`src/rtl/ccd_seq_pkg.sv`:
```
// Shared types and constants for the CCD pixel sequencer.
package ccd_seq_pkg;

   localparam int DEFAULT_PIX_W = 12;
   localparam int ADC_CNT_W     = 4;

   typedef enum logic [1:0] {
      IDLE   = 2'd0,
      ACTIVE = 2'd1,
      DONE   = 2'd2
   } seq_state_t;

endpackage

```
`src/rtl/ccd_edge_sync.sv`:
```
// Two-flop synchroniser followed by an edge-detect flop; emits a registered one-cycle rise pulse.
module ccd_edge_sync (
   input  logic clk,
   input  logic rst_n,
   input  logic din,
   output logic rise
);

   logic meta;
   logic sync;
   logic prev;

   always_ff @(posedge clk or negedge rst_n) begin
      if (!rst_n) begin
         meta <= 1'b0;
         sync <= 1'b0;
         prev <= 1'b0;
         rise <= 1'b0;
      end else begin
         meta <= din;
         sync <= meta;
         prev <= sync;
         rise <= sync & ~prev;
      end
   end

endmodule

```
`src/rtl/ccd_pixel_sequencer.sv`:
```
// CCD pixel sequencer: counts pixels per line and times the ADC frame, strobe, flag and end-of-line.
// Sticky overrun detection is built only when CCD_SEQ_OVERRUN_DET_EN is defined.
module ccd_pixel_sequencer
   import ccd_seq_pkg::*;
#(
   parameter int PIX_W   = DEFAULT_PIX_W,
   parameter int ADC_DLY = 4
) (
   input  logic             i_clk,
   input  logic             i_rst_n,
   input  logic             i_enable,
   input  logic             i_phi_p,
   input  logic             i_phi_l2,
   input  logic [PIX_W-1:0] i_line_len,
   input  logic [PIX_W-1:0] i_flag_idx,
   output logic             o_ADC_frame,
   output logic             o_adc_start,
   output logic             o_pixel_flag,
   output logic             o_line_done,
   output logic [PIX_W-1:0] o_pix_idx,
   output logic             o_overrun
);

   // The counter is loaded with ADC_DLY-1 so the registered strobe lands exactly ADC_DLY cycles out.
   localparam logic [ADC_CNT_W-1:0] DLY_LOAD   = ADC_CNT_W'(ADC_DLY - 1);
   localparam logic                 STROBE_NOW = (ADC_DLY == 1);

   seq_state_t           state, state_next;
   logic [PIX_W-1:0]     pix_idx, pix_next, pix_inc;
   logic [PIX_W-1:0]     line_len, len_next;
   logic [PIX_W-1:0]     flag_idx, flag_idx_next;
   logic [ADC_CNT_W-1:0] dly_cnt, dly_next;
   logic                 adc_start, adc_next;
   logic                 pixel_flag, flag_next;
   logic                 line_done, done_next;
   logic                 p_rise, l2_rise;
   logic                 line_start, arm, cancel;

   ccd_edge_sync u_phi_p_sync (
      .clk   (i_clk),
      .rst_n (i_rst_n),
      .din   (i_phi_p),
      .rise  (p_rise)
   );

   ccd_edge_sync u_phi_l2_sync (
      .clk   (i_clk),
      .rst_n (i_rst_n),
      .din   (i_phi_l2),
      .rise  (l2_rise)
   );

   assign pix_inc = pix_idx + 1'b1;

   always_comb begin
      state_next    = state;
      pix_next      = pix_idx;
      len_next      = line_len;
      flag_idx_next = flag_idx;
      dly_next      = dly_cnt;
      flag_next     = 1'b0;
      done_next     = 1'b0;
      line_start    = 1'b0;
      arm           = 1'b0;
      cancel        = 1'b0;

      case (state)
         IDLE: begin
            if (p_rise && i_enable) line_start = 1'b1;
         end
         ACTIVE: begin
            if (!i_enable) begin
               state_next = IDLE;
               cancel     = 1'b1;
            end else if (p_rise) begin
               line_start = 1'b1;
               cancel     = 1'b1;
            end else if (l2_rise) begin
               arm      = 1'b1;
               pix_next = pix_inc;
               if (pix_inc == flag_idx) flag_next = 1'b1;
               if (pix_inc == line_len) begin
                  state_next = DONE;
                  done_next  = 1'b1;
               end
            end
         end
         DONE: begin
            if (!i_enable)   state_next = IDLE;
            else if (p_rise) line_start = 1'b1;
         end
         default: state_next = IDLE;
      endcase

      // A zero-length line completes on the spot and never opens the frame.
      if (line_start) begin
         len_next      = i_line_len;
         flag_idx_next = i_flag_idx;
         pix_next      = '0;
         if (i_line_len == '0) begin
            state_next = DONE;
            done_next  = 1'b1;
         end else begin
            state_next = ACTIVE;
         end
      end

      if (arm)                 dly_next = DLY_LOAD;
      else if (cancel)         dly_next = '0;
      else if (dly_cnt != '0)  dly_next = dly_cnt - 1'b1;

      adc_next = arm ? STROBE_NOW : (!cancel && (dly_cnt == ADC_CNT_W'(1)));
   end

   always_ff @(posedge i_clk or negedge i_rst_n) begin
      if (!i_rst_n) begin
         state      <= IDLE;
         pix_idx    <= '0;
         line_len   <= '0;
         flag_idx   <= '0;
         dly_cnt    <= '0;
         adc_start  <= 1'b0;
         pixel_flag <= 1'b0;
         line_done  <= 1'b0;
      end else begin
         state      <= state_next;
         pix_idx    <= pix_next;
         line_len   <= len_next;
         flag_idx   <= flag_idx_next;
         dly_cnt    <= dly_next;
         adc_start  <= adc_next;
         pixel_flag <= flag_next;
         line_done  <= done_next;
      end
   end

`ifdef CCD_SEQ_OVERRUN_DET_EN
   logic overrun;

   // A pixel edge that restarts a still-pending conversion delay marks the line as overrun.
   always_ff @(posedge i_clk or negedge i_rst_n) begin
      if (!i_rst_n)                     overrun <= 1'b0;
      else if (line_start)              overrun <= 1'b0;
      else if (arm && (dly_cnt != '0))  overrun <= 1'b1;
   end

   assign o_overrun = overrun;
`else
   assign o_overrun = 1'b0;
`endif

   assign o_ADC_frame  = (state == ACTIVE);
   assign o_adc_start  = adc_start;
   assign o_pixel_flag = pixel_flag;
   assign o_line_done  = line_done;
   assign o_pix_idx    = pix_idx;

endmodule

```
`config.mk`:
```
export PLATFORM = asap7
export DESIGN_NAME = ccd_pixel_sequencer
export DESIGN_NICKNAME = d
export VERILOG_FILES = /design/src/rtl/ccd_seq_pkg.sv /design/src/rtl/ccd_edge_sync.sv /design/src/rtl/ccd_pixel_sequencer.sv
export SDC_FILE = /design/constraint.sdc
export NUM_CORES = 1
export LEC_CHECK = 0
export BUFFER_PORTS_ARGS = -buffer_cell BUFx4_ASAP7_75t_R
export CORE_MARGIN = 1
export CORE_UTILIZATION = 55
export CORNER = BC
export DETAILED_ROUTE_END_ITERATION = 8
export GPL_TIMING_DRIVEN = 1
export PLACE_DENSITY = 0.86
export SLEW_MARGIN = 20
export SYNTH_ARGS = -nofsm -noshare
export SYNTH_HDL_FRONTEND = slang
export SYNTH_SLANG_ARGS = --single-unit
```
`constraint.sdc`:
```
# times in ps, capacitances in fF
create_clock -name i_clk -period 440 [get_ports i_clk]
set_clock_uncertainty 5 [all_clocks]
set_input_delay 88 -clock i_clk [delete_from_list [all_inputs] [get_ports i_clk]]
set_output_delay 88 -clock i_clk [all_outputs]
set_load 0.5 [all_outputs]
```
-- Word level (Yosys, flattened, before mapping)
Cells that the tools add are included.
- register bits after elaboration: 53
- input bits: 29
- output and inout port bits: 17
- word-level logic and storage cells: 85
- add/sub/neg operators: 2
- equality and inequality tests: 11
- multiplexer cells: 39
- bitwise logic cells: 4
- reductions and logical operators: 13
- operators by type and width (kind ; number):
    12-bit two-way mux ; 5
    12-bit equality test ; 2
    1-bit two-way mux ; 22
    2-bit two-way mux ; 7
    12-bit by 1-bit adder with 12-bit output (second input constant) ; 1
    12-bit zero test ; 1
    4-bit two-way mux ; 3
    4-bit by 2-bit inequality test with 1-bit output (second input constant) ; 2
    2-bit one-hot mux with 3 select lines ; 1
    2-bit nonzero test ; 3
    5-bit AND reduction ; 1
    4-bit by 1-bit equality test with 1-bit output (second input constant) ; 1
    2-bit inequality test (second input constant) ; 2
    4-bit inequality test (second input constant) ; 1
    4-bit AND reduction ; 1
    4-bit nonzero test ; 1
    4-bit by 1-bit subtractor with 4-bit output (second input constant) ; 1
    3-bit inequality test (second input constant) ; 1
    3-bit nonzero test ; 1
    1-bit bitwise AND ; 2
    2-bit by 1-bit equality test with 1-bit output (second input constant) ; 1
    2-bit equality test (second input constant) ; 1
    1-bit logical AND ; 2
    2-bit zero test ; 1
    other kinds (4) ; 5

-- Depth between registers and ports, before layout
Gate-level depths: netlist of the first run.
- word-level depth: 9
- mapped depth: 8
- gate-level depth less buffers: 6

-- Cells and area by module
A second synthesis of the first run with hierarchy kept.
- cell total of the unflattened synthesis: 292
- area total of the unflattened synthesis: 42.953 um^2
- modules (own cells, without submodules) (module ; instances ; cells an instance ; area an instance (um^2) ; seq. area each (um^2)):
    ccd_pixel_sequencer ; 1 ; 274 ; 39.220 ; 17.059
    ccd_edge_sync ; 2 ; 9 ; 1.866 ; 1.516

-- Worst setup path after synthesis of the first run
Ideal clock, no wire load.
- kind: reg2reg
- from: register pix_idx[3] (netlist: o_pix_idx[3])
- to: register state[1]
- setup time: 14.7 ps
- arrival: 222.1 ps
- required time: 420.3 ps
- setup slack: 198.2 ps
- cell stages (with the launch flop): 8
- buffers on the path: 1
- clock period less this slack: 241.8 ps
- cells stage by stage: DFFASRHQNx1 OR4x1 BUFx6f OR3x1 XNOR2x2 OA21x2 AND5x1 AO211x2
- word-level cells in the longest chain between the ends: 4
- RTL lines (what ; line ; RTL):
    start, declared ; ccd_pixel_sequencer.sv:29 ; logic [PIX_W-1:0] pix_idx, pix_next, pix_inc;
    start signal, assigned ; ccd_pixel_sequencer.sv:127 ; pix_idx <= pix_next;
    12-bit by 1-bit adder with 12-bit output ; ccd_pixel_sequencer.sv:53 ; assign pix_inc = pix_idx + 1'b1;
    12-bit equality test ; ccd_pixel_sequencer.sv:82 ; if (pix_inc == line_len) begin
    4-bit by 2-bit inequality test with 1-bit output (no source line) ; - ;
    5-bit AND reduction (no source line) ; - ;
    end signal, assigned ; ccd_pixel_sequencer.sv:126 ; state <= state_next;
    end, declared ; ccd_pixel_sequencer.sv:28 ; seq_state_t state, state_next;
No other way between the ends.
A chain may end at the register's enable or synchronous reset.

-- Worst setup path in the final report of the first run
- from: register pix_idx[1] (netlist: o_pix_idx[1])
- to: register pixel_flag (netlist: o_pixel_flag)
- word-level cells in the longest chain between the ends: 7
- RTL lines (what ; line ; RTL):
    12-bit by 1-bit adder with 12-bit output ; ccd_pixel_sequencer.sv:53 ;
    12-bit equality test ; ccd_pixel_sequencer.sv:81 ; if (pix_inc == flag_idx) flag_next = 1'b1;
    1-bit two-way mux ; ccd_pixel_sequencer.sv:81 ;
    1-bit two-way mux ; ccd_pixel_sequencer.sv:78 ; end else if (l2_rise) begin
    1-bit two-way mux ; ccd_pixel_sequencer.sv:75 ; end else if (p_rise) begin
    1-bit two-way mux ; ccd_pixel_sequencer.sv:72 ; if (!i_enable) begin
    1-bit two-way mux ; ccd_pixel_sequencer.sv:67 ; case (state)
    named net flag_next ; ccd_pixel_sequencer.sv:34 ; logic pixel_flag, flag_next;
    end signal, assigned ; ccd_pixel_sequencer.sv:132 ; pixel_flag <= flag_next;
    end, declared ; ccd_pixel_sequencer.sv:34 ;
The timed path passes the listed nets, and every way through them passes these cells.

==> results of run 1 <==
-- layer usage --
| metal | track usage, % | vias up |
|---|---|---|
| M7 | 0 | - |
| M3 | 17.0 | 208 |
| M4 | 3.02 | 43 |
| M2 | 18.6 | 1709 |
| M1 | - | 1188 |
| M5 | 3.41 | 0 |
| M6 | 0 | 0 |
-- flip-flops by register name, indices dropped and copies added (netlist names) --
| register | cells |
|---|---|
| u_phi_p_sync.sync | 1 |
| dly_cnt | 4 |
| u_phi_p_sync.prev | 1 |
| u_phi_p_sync.rise | 1 |
| u_phi_l2_sync.meta | 1 |
| u_phi_l2_sync.sync | 1 |
| o_pix_idx | 12 |
| u_phi_l2_sync.rise | 1 |
| u_phi_l2_sync.prev | 1 |
| line_len | 12 |
| o_adc_start | 1 |
| o_line_done | 1 |
| u_phi_p_sync.meta | 1 |
| o_pixel_flag | 1 |
| state | 2 |
| flag_idx | 12 |
-- placed cells by master, fill, tap and decap left out --
master                    n
XNOR2x1_ASAP7_75t_R       1
NOR2x1_ASAP7_75t_R       20
AO21x1_ASAP7_75t_R       43
TIELOx1_ASAP7_75t_R       1
OR3x1_ASAP7_75t_R        13
OR5x1_ASAP7_75t_R         3
DFFASRHQNx1_ASAP7_75t_R  53
AND5x1_ASAP7_75t_R        6
AND4x1_ASAP7_75t_R        7
OAI21x1_ASAP7_75t_R       7
OA211x2_ASAP7_75t_R       6
XOR2x2_ASAP7_75t_R        9
BUFx12_ASAP7_75t_R        1
BUFx2_ASAP7_75t_R         5
AND2x2_ASAP7_75t_R       15
OAI22x1_ASAP7_75t_R       2
AND3x1_ASAP7_75t_R       14
NOR3x1_ASAP7_75t_R        1
NOR3x2_ASAP7_75t_R        1
OR4x1_ASAP7_75t_R         4
NAND2x1_ASAP7_75t_R      18
INVx3_ASAP7_75t_R         2
AO211x2_ASAP7_75t_R       2
OR2x2_ASAP7_75t_R         5
AO32x1_ASAP7_75t_R        1
TIEHIx1_ASAP7_75t_R      53
NOR2x2_ASAP7_75t_R        1
XNOR2x2_ASAP7_75t_R      22
BUFx4_ASAP7_75t_R        44
AO22x1_ASAP7_75t_R        1
AOI21x1_ASAP7_75t_R       4
INVx1_ASAP7_75t_R        35
OA21x2_ASAP7_75t_R        8
-- area by class of cell --
class / instances / area [µm²] / share of cell area [%]
timing repair buffer: 44 / 4.49 / 8.31
tie: 54 / 2.36 / 4.37
clock inverter: 2 / 0.146 / 0.270
multi-input combinational: 214 / 22.9 / 42.4
tap: 66 / 1.92 / 3.56
clock buffer: 6 / 0.598 / 1.11
inverter: 35 / 1.53 / 2.83
sequential: 53 / 20.1 / 37.2
-- Yosys cell counts --
library cell,n
AND2x2_ASAP7_75t_R,15
AND3x1_ASAP7_75t_R,14
AND4x1_ASAP7_75t_R,7
AND5x1_ASAP7_75t_R,6
AO211x2_ASAP7_75t_R,2
AO21x1_ASAP7_75t_R,43
AO22x1_ASAP7_75t_R,1
AO32x1_ASAP7_75t_R,1
AOI21x1_ASAP7_75t_R,4
BUFx2_ASAP7_75t_R,12
BUFx3_ASAP7_75t_R,2
BUFx6f_ASAP7_75t_R,4
DFFASRHQNx1_ASAP7_75t_R,53
INVx1_ASAP7_75t_R,35
NAND2x1_ASAP7_75t_R,18
NOR2x1_ASAP7_75t_R,20
NOR2x2_ASAP7_75t_R,1
NOR3x1_ASAP7_75t_R,1
NOR3x2_ASAP7_75t_R,1
OA211x2_ASAP7_75t_R,6
OA21x2_ASAP7_75t_R,8
OAI21x1_ASAP7_75t_R,7
OAI22x1_ASAP7_75t_R,2
OR2x2_ASAP7_75t_R,5
OR3x1_ASAP7_75t_R,13
OR4x1_ASAP7_75t_R,4
OR5x1_ASAP7_75t_R,3
TIEHIx1_ASAP7_75t_R,1
TIELOx1_ASAP7_75t_R,1
XNOR2x1_ASAP7_75t_R,1
XNOR2x2_ASAP7_75t_R,22
XOR2x2_ASAP7_75t_R,9
-- how the worst max path moves through the flow --
stage,startpoint,end,slack (ps)
finish,o_pix_idx[1],o_pixel_flag,142
global route,o_pix_idx[1],o_pixel_flag,135
CTS,o_pix_idx[1],o_pixel_flag,144
detailed placement,o_pix_idx[1],o_pixel_flag,152
global placement,o_pix_idx[1],o_pixel_flag,157
floorplan,o_pix_idx[3],state[1],198
-- logic make-up (layout without fill, tap and decap cells) --
group                     Yosys count  in the layout
other                               2             54
DFF                                53             53
xor gates and xnor gates           32             32
and+or+nand+nor                   108            108
buffers and inverters              53             87
AOI/OAI and AO/OA                  74             74
-- power groups by stage --
stage | Clock (µW) | Combinational, µW | Sequential (µW)
after floorplan | 0 | 94.1 | 169
after global placement | 0 | 110 | 174
after detailed placement | 0 | 112 | 174
after CTS | 93.4 | 112 | 170
after global routing | 97.4 | 117 | 171
final | 92.6 | 112 | 170
-- through the flow --
stage	std cells	power (µW)
after floorplan	374	263
after CTS	474	376
after global placement	466	284
final	474	375
after detailed placement	466	286
after global routing	474	386
==> metrics.yaml, run 1 <==
grt:
  overflow: 0
  global_route_wire_length_before_repair_um: 1380
  globalRouteTotalUtil_pct: 8.54
  largest_net_degree_at_the_start_of_global_routing: 54
  vias_in_the_first_global_route: 3049
pwr:
  ir_drop_mv: 2.07
  p_seq_share_pct: 45.4
  share_comb_of_total_power_pct: 30.0
  power.switching_uw: 124
  total_leakage_power_uw: 0.0276
  power_density_nw_per_um2: 6940
  clock_power_share_pct: 24.7
  intPower_uw: 251
  power.share.switching_pct: 33.2
yosys:
  yosys.area_share.xor_xnor_pct: 11.1
  synthesized_area_fraction_occupied_by_ao_oa_aoi_and_oai_cells_pct: 16.4
  synthCells: 322
  simple_gate_area_share_of_the_yosys_netlist_pct: 22.1
  syn-mean-instance-area_um2: 0.144
  synth_comb_area_leader: "simple AND/OR/NAND/NOR gates"
  synth-seq-area-share_pct: 43.4
  synthAdderAreaFrac_pct: 0
  yosys_register_bits: 53
  synthDominantAreaCellType: "DFFASRHQNx1_ASAP7_75t_R"
  synth.top_cell.area_share_pct: 43.4
  ys_warn_count: 1
  netlist_top_cells_area: "DFFASRHQNx1_ASAP7_75t_R 43%, AO21x1_ASAP7_75t_R 8.1%, XNOR2x2_ASAP7_75t_R 7.6%"
  syn-cell-area_um2: 46.3
  netlist-cell-type-count: 32
clocking:
  htreeDepth: 2
  number_of_post_cts_setup_repair_buffers: 0
  cts-root-buf: "BUFx2_ASAP7_75t_R"
  clkLatencyLatePin_ps: 44
  cts_resized: 0
  tritoncts: "done"
  cts_made_buffers: 5
  cts-hold-fix-buffers: 0
  path_clk_slew_ps: 36
  max-clock-path-buffers: 2
  clock_sinks: 53
route:
  detailedRoute.firstPassIterationCount: 4
  routed_wire_length_per_instance_um: 1.76
  m4RoutedLength_um: 94
  wirelength_um: 834
  remaining_drc_errors: 0
  m3RoutedLength_um: 415
  routedLengthm2_um: 285
  detailroute.via_count: 3148
  ant_nets: 0
  detail_route.vias_per_cell: 6.64
  drt_iter0_drc: 31
  top_signal_layer_used: "M5"
hold_path:
  hold_ep: "u_phi_l2_sync.sync"
  hp-start: "u_phi_l2_sync.meta"
  timing.hold.worst_path_depth: 1
  hp-class: "reg2reg"
worst_setup_path:
  cpPeakStageDelay_ps: 73
  reg2reg_slack_ps: 142
  regToRegEndpoint: "o_pixel_flag"
  cp_data_required_time_ps: 466
  critical_path.max_fanout: 11
  critical_path.endpoint_type: "flip-flop"
  timing.critical_path.slowest_stage_cell: "DFFASRHQNx1_ASAP7_75t_R"
  cp_num_cells: 6
  timing.critical_path.from_type: "flip-flop"
  arrival_ps: 323
  rr_worst_depth: 6
  timing.critical_path.buf_inv: 0
  worstPathCellList: "OR4x1 -> XNOR2x2 -> XNOR2x2 -> AND5x1 -> AND3x1 -> AND5x1"
  setup.worst_path.class: "reg2reg"
  worst_path_dominant_cell_family: "simple AND/OR/NAND/NOR gates"
  worst_r2r_startpoint: "o_pix_idx[1]"
timing:
  finalSetupTns_ps: 0
  final_min_period_over_clock_period_pct: 67.7
  timing.slew.headroom_pct: 53.6
  fin_worst_hold_slack_ps: 26.7
  finalCriticalPeriod_ps: 298
  setup_viol_count_final: 0
  finalMaxSlewViolations: 0
  report.final.hold_viol_count: 0
  worst_slack_ps: 142
  worst-slew-pin-transition_ps: 148
  unrepaired_setup_endpoints_after_global_routing: "no"
  achievable-frequency_mhz: 3360
die:
  die_width_um: 11.2
  design.core.area_um2: 81.3
  die_h_um: 11.2
  floorplan.rows: 33
  io_pins: 46
  die_area_um2: 125
  initial_utilization_pct: 56.9
cells_and_area:
  nFillCells: 429
  syn2layout_area_growth_pct: 16.9
  finalInstanceArea_um2: 54.1
  final_util_pct: 66.5
  layout.nets: 436
  fraction_of_final_layout_cells_sized_beyond_drive_strength_1_pct: 29.7
  antenna-diode-count: 0
run_status:
  outcome: "finished clean"
placement:
  post_dp_cell_area_um2: 53.3
  final_weighted_congestion_of_routability_driven_global_placement: 0.582
  place_hpwl_um: 647
  place.port_buffers: 44
  placement.setup.worst_slack_ps: 152
run:
  maxCapViolCount: 0
No activity file was read; power rests on OpenSTA's default activity.
==> inputs of run 2 (changes only) <==
- ABC_AREA: default -> 1
- CORE_UTILIZATION: 55 -> 53
- clock period: 440 -> 260 ps (I/O delays scaled with it)
==> run 2 against run 1 <==
Net effect: synthesized area up 2.3%; clock power up 47%; sequential share of layout area down 1.6 points; count of clock-buffer cells in the layout up 1; register-to-register slack worse by 130 ps; global-route usage down 0.86 points; die area up 5.0%; total power up 79%; critical path type unchanged.
==> metrics.yaml, run 2 <==
worst_setup_path:
  critical_path.max_fanout: 6  # -5
  setup.worst_path.class: "reg2reg"
  reg2reg_slack_ps: 9  # -133 ps
  rr_worst_depth: 10  # +4
  critical_path.endpoint_type: "flip-flop"
  arrival_ps: 276  # -47 ps
  regToRegEndpoint: "o_pixel_flag"
  worst_r2r_startpoint: "o_pix_idx[5]"
  cp_data_required_time_ps: 285  # -181 ps
  timing.critical_path.from_type: "flip-flop"
clocking:
  cts-root-buf: "BUFx2_ASAP7_75t_R"
  clkLatencyLatePin_ps: 43  # about the same
  htreeDepth: 2  # unchanged
  clock_sinks: 53  # unchanged
  path_clk_slew_ps: 35  # -2 ps
  number_of_post_cts_setup_repair_buffers: 0  # unchanged
  cts_resized: 0  # unchanged
  cts_made_buffers: 5  # unchanged
  max-clock-path-buffers: 2  # unchanged
  cts-hold-fix-buffers: 0  # unchanged
  tritoncts: "done"
yosys:
  synth-seq-area-share_pct: 42.5  # -0.98 points
  synth_flop_cell: "DFFASRHQNx1_ASAP7_75t_R"
  syn-mean-instance-area_um2: 0.140  # -2.8%
  yosys_register_bits: 53  # unchanged
  synthDominantAreaCellType: "DFFASRHQNx1_ASAP7_75t_R"
  syn-cell-area_um2: 47.3  # +2.3%
  synthCells: 339  # +5.3%
  synth.top_cell.area_share_pct: 42.5  # -0.98 points
  netlist_top_cells_area: "DFFASRHQNx1_ASAP7_75t_R 42%, NOR2x1_ASAP7_75t_R 7.8%, AO21x1_ASAP7_75t_R 5.7%"
  ys_warn_count: 1  # unchanged
  most_numerous_cell_types_in_the_synthesized_netlist: "53 x DFFASRHQNx1_ASAP7_75t_R, 48 x INVx1_ASAP7_75t_R, 42 x NOR2x1_ASAP7_75t_R, 31 x AO21x1_ASAP7_75t_R, 26 x NAND2x1_ASAP7_75t_R"
  ys_async_sr_fraction_pct: 100  # unchanged
  synthMostInstantiatedCell: "DFFASRHQNx1_ASAP7_75t_R"
  netlist-cell-type-count: 32  # unchanged
timing:
  achievable-frequency_mhz: 3980  # +19%
  worst_slack_ps: 8.80  # -133 ps
  fin_worst_hold_slack_ps: 3.64  # -23.0 ps
  finalSetupTns_ps: 0  # unchanged
  finalMaxSlewViolations: 0  # unchanged
  final_min_period_over_clock_period_pct: 96.6  # +29 points
  worst-slew-pin-transition_ps: 102  # -46.3 ps
  setup_viol_count_final: 0  # unchanged
  timing.slew.headroom_pct: 68.1  # +14 points
  finalCriticalPeriod_ps: 251  # -46.7 ps
  report.final.hold_viol_count: 0  # unchanged
  unrepaired_setup_endpoints_after_global_routing: "no"
die:
  die_width_um: 11.4  # +2.5%
  floorplan.rows: 34  # +3.0%
  design.core.area_um2: 86.3  # +6.1%
  io_pins: 46  # unchanged
  initial_utilization_pct: 54.9  # -2.0 points
  die_area_um2: 131  # +5.0%
  die_h_um: 11.4  # +2.5%
hold_path:
  hold_ep: "u_phi_p_sync.meta"
  hp-class: "in2reg"
  hp-start: "i_phi_p"
  timing.hold.worst_path_depth: 1  # unchanged
route:
  remaining_drc_errors: 0  # unchanged
  routed_wire_length_per_instance_um: 1.58  # -10%
  detail_route.vias_per_cell: 6.14  # -7.5%
  ant_nets: 0  # unchanged
  detailedRoute.firstPassIterationCount: 4  # unchanged
  detailroute.via_count: 3126  # -0.70%
  wirelength_um: 802  # -3.8%
  drt_iter0_drc: 73  # +140%
grt:
  globalRouteTotalUtil_pct: 7.68  # -0.86 points
  vias_in_the_first_global_route: 2976  # -2.4%
  overflow: 0  # unchanged
  largest_net_degree_at_the_start_of_global_routing: 54  # unchanged
  global_route_wire_length_before_repair_um: 1360  # -1.9%
run_status:
  outcome: "finished clean"
cells_and_area:
  fraction_of_final_layout_cells_sized_beyond_drive_strength_1_pct: 25.4  # -4.3 points
  register_area_um2: 20.1  # unchanged
  multi_input_comb_area_um2: 23.8  # +3.9%
  antenna-diode-count: 0  # unchanged
  syn2layout_area_growth_pct: 19.4
  final_cells: 509  # +7.4%
  layout_common_cells: "53 x DFFASRHQNx1_ASAP7_75t_R, 53 x TIEHIx1_ASAP7_75t_R, 48 x INVx1_ASAP7_75t_R"
  nFillCells: 456  # +6.3%
  layout.nets: 469  # +7.6%
run:
  maxCapViolCount: 0  # unchanged
pwr:
  power_density_nw_per_um2: 11900  # +71%
  ir_drop_mv: 3.37  # +63%
  total_leakage_power_uw: 0.0286  # +3.4%
placement:
  dpl.cell_count: 501  # +7.5%
  place_hpwl_um: 652  # +0.87%
  final_weighted_congestion_of_routability_driven_global_placement: 0.525  # -9.8%
  place.port_buffers: 44  # unchanged
  placement.setup.worst_slack_ps: 17.3  # -135 ps
-- run 2: critical path: stages (launching register included) --
cell	delay, ps
DFFASRHQNx1_ASAP7_75t_R	57
NOR2x1_ASAP7_75t_R	21
INVx1_ASAP7_75t_R	18
NOR2x2_ASAP7_75t_R	21
NAND2x1_ASAP7_75t_R	17
NAND2x1_ASAP7_75t_R	17
INVx2_ASAP7_75t_R	10
NAND2x1_ASAP7_75t_R	9
AND3x1_ASAP7_75t_R	19
AND3x1_ASAP7_75t_R	21
AND3x2_ASAP7_75t_R	21
-- run 2: worst max path at each step --
stage | startpoint | to | slack [ps] | depth (start not counted)
after floorplan | o_pix_idx[0] | state[0] | 18 | 13
after global placement | o_pix_idx[5] | o_pixel_flag | 21 | 10
after detailed placement | o_pix_idx[3] | o_pixel_flag | 17 | 10
after CTS | o_pix_idx[3] | o_pixel_flag | 11 | 10
after global routing | o_pix_idx[3] | o_pixel_flag | 4 | 10
final | o_pix_idx[5] | o_pixel_flag | 9 | 10
-- run 2: power breakdown --
| group | total, µW | leakage, µW | switching (µW) | internal (µW) |
|---|---|---|---|---|
| sequential | 302 | 0.00581 | 33.5 | 268 |
| combinational | 235 | 0.0224 | 109 | 126 |
| clock | 136 | 0.000370 | 96.7 | 38.9 |
| total | 672 | 0.0286 | 239 | 433 |
-- run 2: layout make-up --
class,instances,share of cell area (%)
Clock buffer,7,0.903
Clock inverter,1,0.155
Inverter,51,4.03
Multi-Input combinational cell,221,42.2
Sequential cell,53,35.6
Tap cell,68,3.51
Tie cell,54,4.18
Timing Repair Buffer,54,9.50
-- run 2: through the flow --
| stage | total power [µW] | utilization [%] | instance area, µm² |
|---|---|---|---|
| after CTS | 674 | 65.5 | 56.5 |
| after detailed placement | 543 | 64.8 | 55.9 |
| after global routing | 693 | 65.5 | 56.5 |
| after global placement | 538 | 64.8 | 55.9 |
| after floorplan | 498 | - | 49.6 |
| final | 672 | 65.5 | 56.5 |
-- run 2: routing by layer --
layer	global-route usage, %	wire (µm)	vias to the layer above	share of wire [%]
M1	-	-	1235	-
M2	17.6	309	1711	39
M3	15.8	401	156	50
M4	1.80	67	24	8.4
M5	2.33	24	0	3.0
M6	0	0	0	0
M7	0	0	-	0
-- run 2: logic make-up after synthesis --
| logic type | Yosys count | share of synthesized area [%] |
|---|---|---|
| other | 2 | 0.185 |
| flip-flops | 53 | 42.5 |
| XOR/XNOR | 18 | 6.13 |
| AO/OA/AOI/OAI | 78 | 17.4 |
| AND/OR/NAND/NOR | 125 | 26.8 |
| buffers and inverters | 63 | 7.02 |
==> inputs of run 3 (changes only) <==
- ABC_AREA: 1 -> default
==> run 3 against run 2 <==
Net effect: worst hold slack lost 0.66 ps; highest routed layer unchanged; critical path type unchanged; sequential power shrank 6%; cell area shrank 2.1%; total power shrank 8.7%.
==> metrics.yaml, run 3 (same netlist as run 1, synthesis figures left out) <==
run_status:
  outcome: "finished clean"
placement:
  post_dp_cell_area_um2: 54.5  # -2.5%
  final_weighted_congestion_of_routability_driven_global_placement: 0.583  # +11%
  place.port_buffers: 44  # unchanged
  place_hpwl_um: 656  # +0.54%
clocking:
  clkLatencyLatePin_ps: 43  # about the same
  clock_sinks: 53  # unchanged
  tritoncts: "done"
  max-clock-path-buffers: 2  # unchanged
  path_clk_slew_ps: 36  # about the same
  cts-root-buf: "BUFx2_ASAP7_75t_R"
  cts_made_buffers: 5  # unchanged
  htreeDepth: 2  # unchanged
  cts-hold-fix-buffers: 0  # unchanged
worst_setup_path:
  regToRegEndpoint: "o_pixel_flag"
  cpPeakStageDelay_ps: 58  # about the same
  timing.critical_path.slowest_stage_cell: "DFFASRHQNx1_ASAP7_75t_R"
  critical_path.max_fanout: 5  # -1
  arrival_ps: 280  # +4 ps
  critical_path.endpoint_type: "flip-flop"
  timing.critical_path.from_type: "flip-flop"
  worstPathCellList: "BUFx3 -> OR3x2 -> XNOR2x2 -> XNOR2x2 -> AND5x1 -> AND3x1 -> AND5x1"
  reg2reg_slack_ps: 3  # -6 ps
  worst_r2r_startpoint: "o_pix_idx[1]"
  rr_worst_depth: 7  # -3
  setup.worst_path.class: "reg2reg"
  cp_data_required_time_ps: 284  # about the same
timing:
  final_min_period_over_clock_period_pct: 98.8  # +2.2 points
  achievable-frequency_mhz: 3890  # -2.2%
  finalMaxSlewViolations: 0  # unchanged
  finalCriticalPeriod_ps: 257  # +5.61 ps
  setup_viol_count_final: 0  # unchanged
  timing.slew.headroom_pct: 67.8  # -0.32 points
  report.final.hold_viol_count: 0  # unchanged
  finalSetupTns_ps: 0  # unchanged
  fin_worst_hold_slack_ps: 2.98  # -0.661 ps
  worst-slew-pin-transition_ps: 103  # +1.04 ps
cells_and_area:
  layout.nets: 451  # -3.8%
  fraction_of_final_layout_cells_sized_beyond_drive_strength_1_pct: 32.5  # +7.1 points
  layout_common_cells: "53 x DFFASRHQNx1_ASAP7_75t_R, 53 x TIEHIx1_ASAP7_75t_R, 44 x BUFx4_ASAP7_75t_R"
  final_util_pct: 64.9  # -0.62 points
  syn2layout_area_growth_pct: 19.6
  antenna-diode-count: 0  # unchanged
  finalInstanceArea_um2: 55.3  # -2.1%
die:
  floorplan.rows: 34  # unchanged
  die_width_um: 11.3  # -0.93%
  initial_utilization_pct: 54.3  # -0.61 points
  die_area_um2: 129  # -1.9%
  die_h_um: 11.3  # -0.93%
  design.core.area_um2: 85.3  # -1.1%
  io_pins: 46  # unchanged
route:
  drt_iter0_drc: 65  # -11%
  detailroute.via_count: 3261  # +4.3%
  m3RoutedLength_um: 413  # +3.0%
  routed_wire_length_per_instance_um: 1.70  # +7.8%
  remaining_drc_errors: 0  # unchanged
  wirelength_um: 832  # +3.7%
  m4RoutedLength_um: 95  # +42%
  detailedRoute.firstPassIterationCount: 4  # unchanged
  routedLengthm2_um: 297  # -3.9%
  detail_route.vias_per_cell: 6.66  # +8.4%
  ant_nets: 0  # unchanged
grt:
  largest_net_degree_at_the_start_of_global_routing: 54  # unchanged
  globalRouteTotalUtil_pct: 8.36  # +0.68 points
  global_route_wire_length_before_repair_um: 1380  # +1.7%
  overflow: 0  # unchanged
  vias_in_the_first_global_route: 3036  # +2.0%
run:
  maxCapViolCount: 0  # unchanged
hold_path:
  hold_ep: "u_phi_p_sync.meta"
  timing.hold.worst_path_depth: 1  # unchanged
  hp-start: "i_phi_p"
  hp-class: "in2reg"
pwr:
  power_density_nw_per_um2: 11100  # -6.7%
  total_leakage_power_uw: 0.0297  # +3.9%
  ir_drop_mv: 4.60  # +36%
-- run 3: routing by layer --
layer	global-route usage [%]	share of wire (%)	vias to the layer above
M7	0	0	-
M6	0	0	0
M5	2.20	3.2	0
M4	2.18	11	35
M3	16.7	50	228
M2	20.0	36	1780
M1	-	-	1218
-- run 3: metrics by stage --
stage | power, µW | cells | worst slack [ps]
2_1_floorplan | 445 | 374 | 18.2
3_3_place_gp | 482 | 480 | 13.1
3_5_place_dp | 486 | 480 | 9.64
4_1_cts | 612 | 487 | 1.88
5_1_grt | 632 | 490 | -0.254
6_report | 614 | 490 | 3.20
-- run 3: area by class of cell --
class                   count  area (µm²)
multi-input cells         214        22.9
tie cells                  54        2.36
clock buffers               6       0.437
well taps                  68        1.98
fillers                   416        29.9
inverters                  35        1.53
repair buffers             59        5.86
clock inverters             1       0.102
flip-flops and latches     53        20.1
-- run 3: worst max-delay path by stage --
stage | cells past startpoint | start | slack [ps] | to
global placement | 7 | o_pix_idx[1] | 13 | o_pixel_flag
finish | 7 | o_pix_idx[1] | 3 | o_pixel_flag
global route | 7 | o_pix_idx[1] | -0.3 | o_pixel_flag
detailed placement | 6 | o_pix_idx[0] | 10 | o_pixel_flag
floorplan | 7 | o_pix_idx[3] | 18 | state[1]
CTS | 6 | o_pix_idx[0] | 2 | o_pixel_flag
-- run 3: critical path, delay by kind of cell, from the launching register on --
kind	cells	cell delay (ps)
xor+xnor	2	46
flops	1	58
buf+inv	1	23
simple gates	4	109
-- run 3: where the power goes --
| part | internal [µW] | total [µW] | switching (µW) |
|---|---|---|---|
| registers | 255 | 285 | 29.9 |
| clock network | 34.9 | 131 | 96.5 |
| logic | 116 | 198 | 82.1 |
-- run 3: repair_timing --
item                                    4_1_cts  5_1_grt
resized for setup                             0        2
endpoints found under the setup margin        0        2
setup buffers                                 0        3
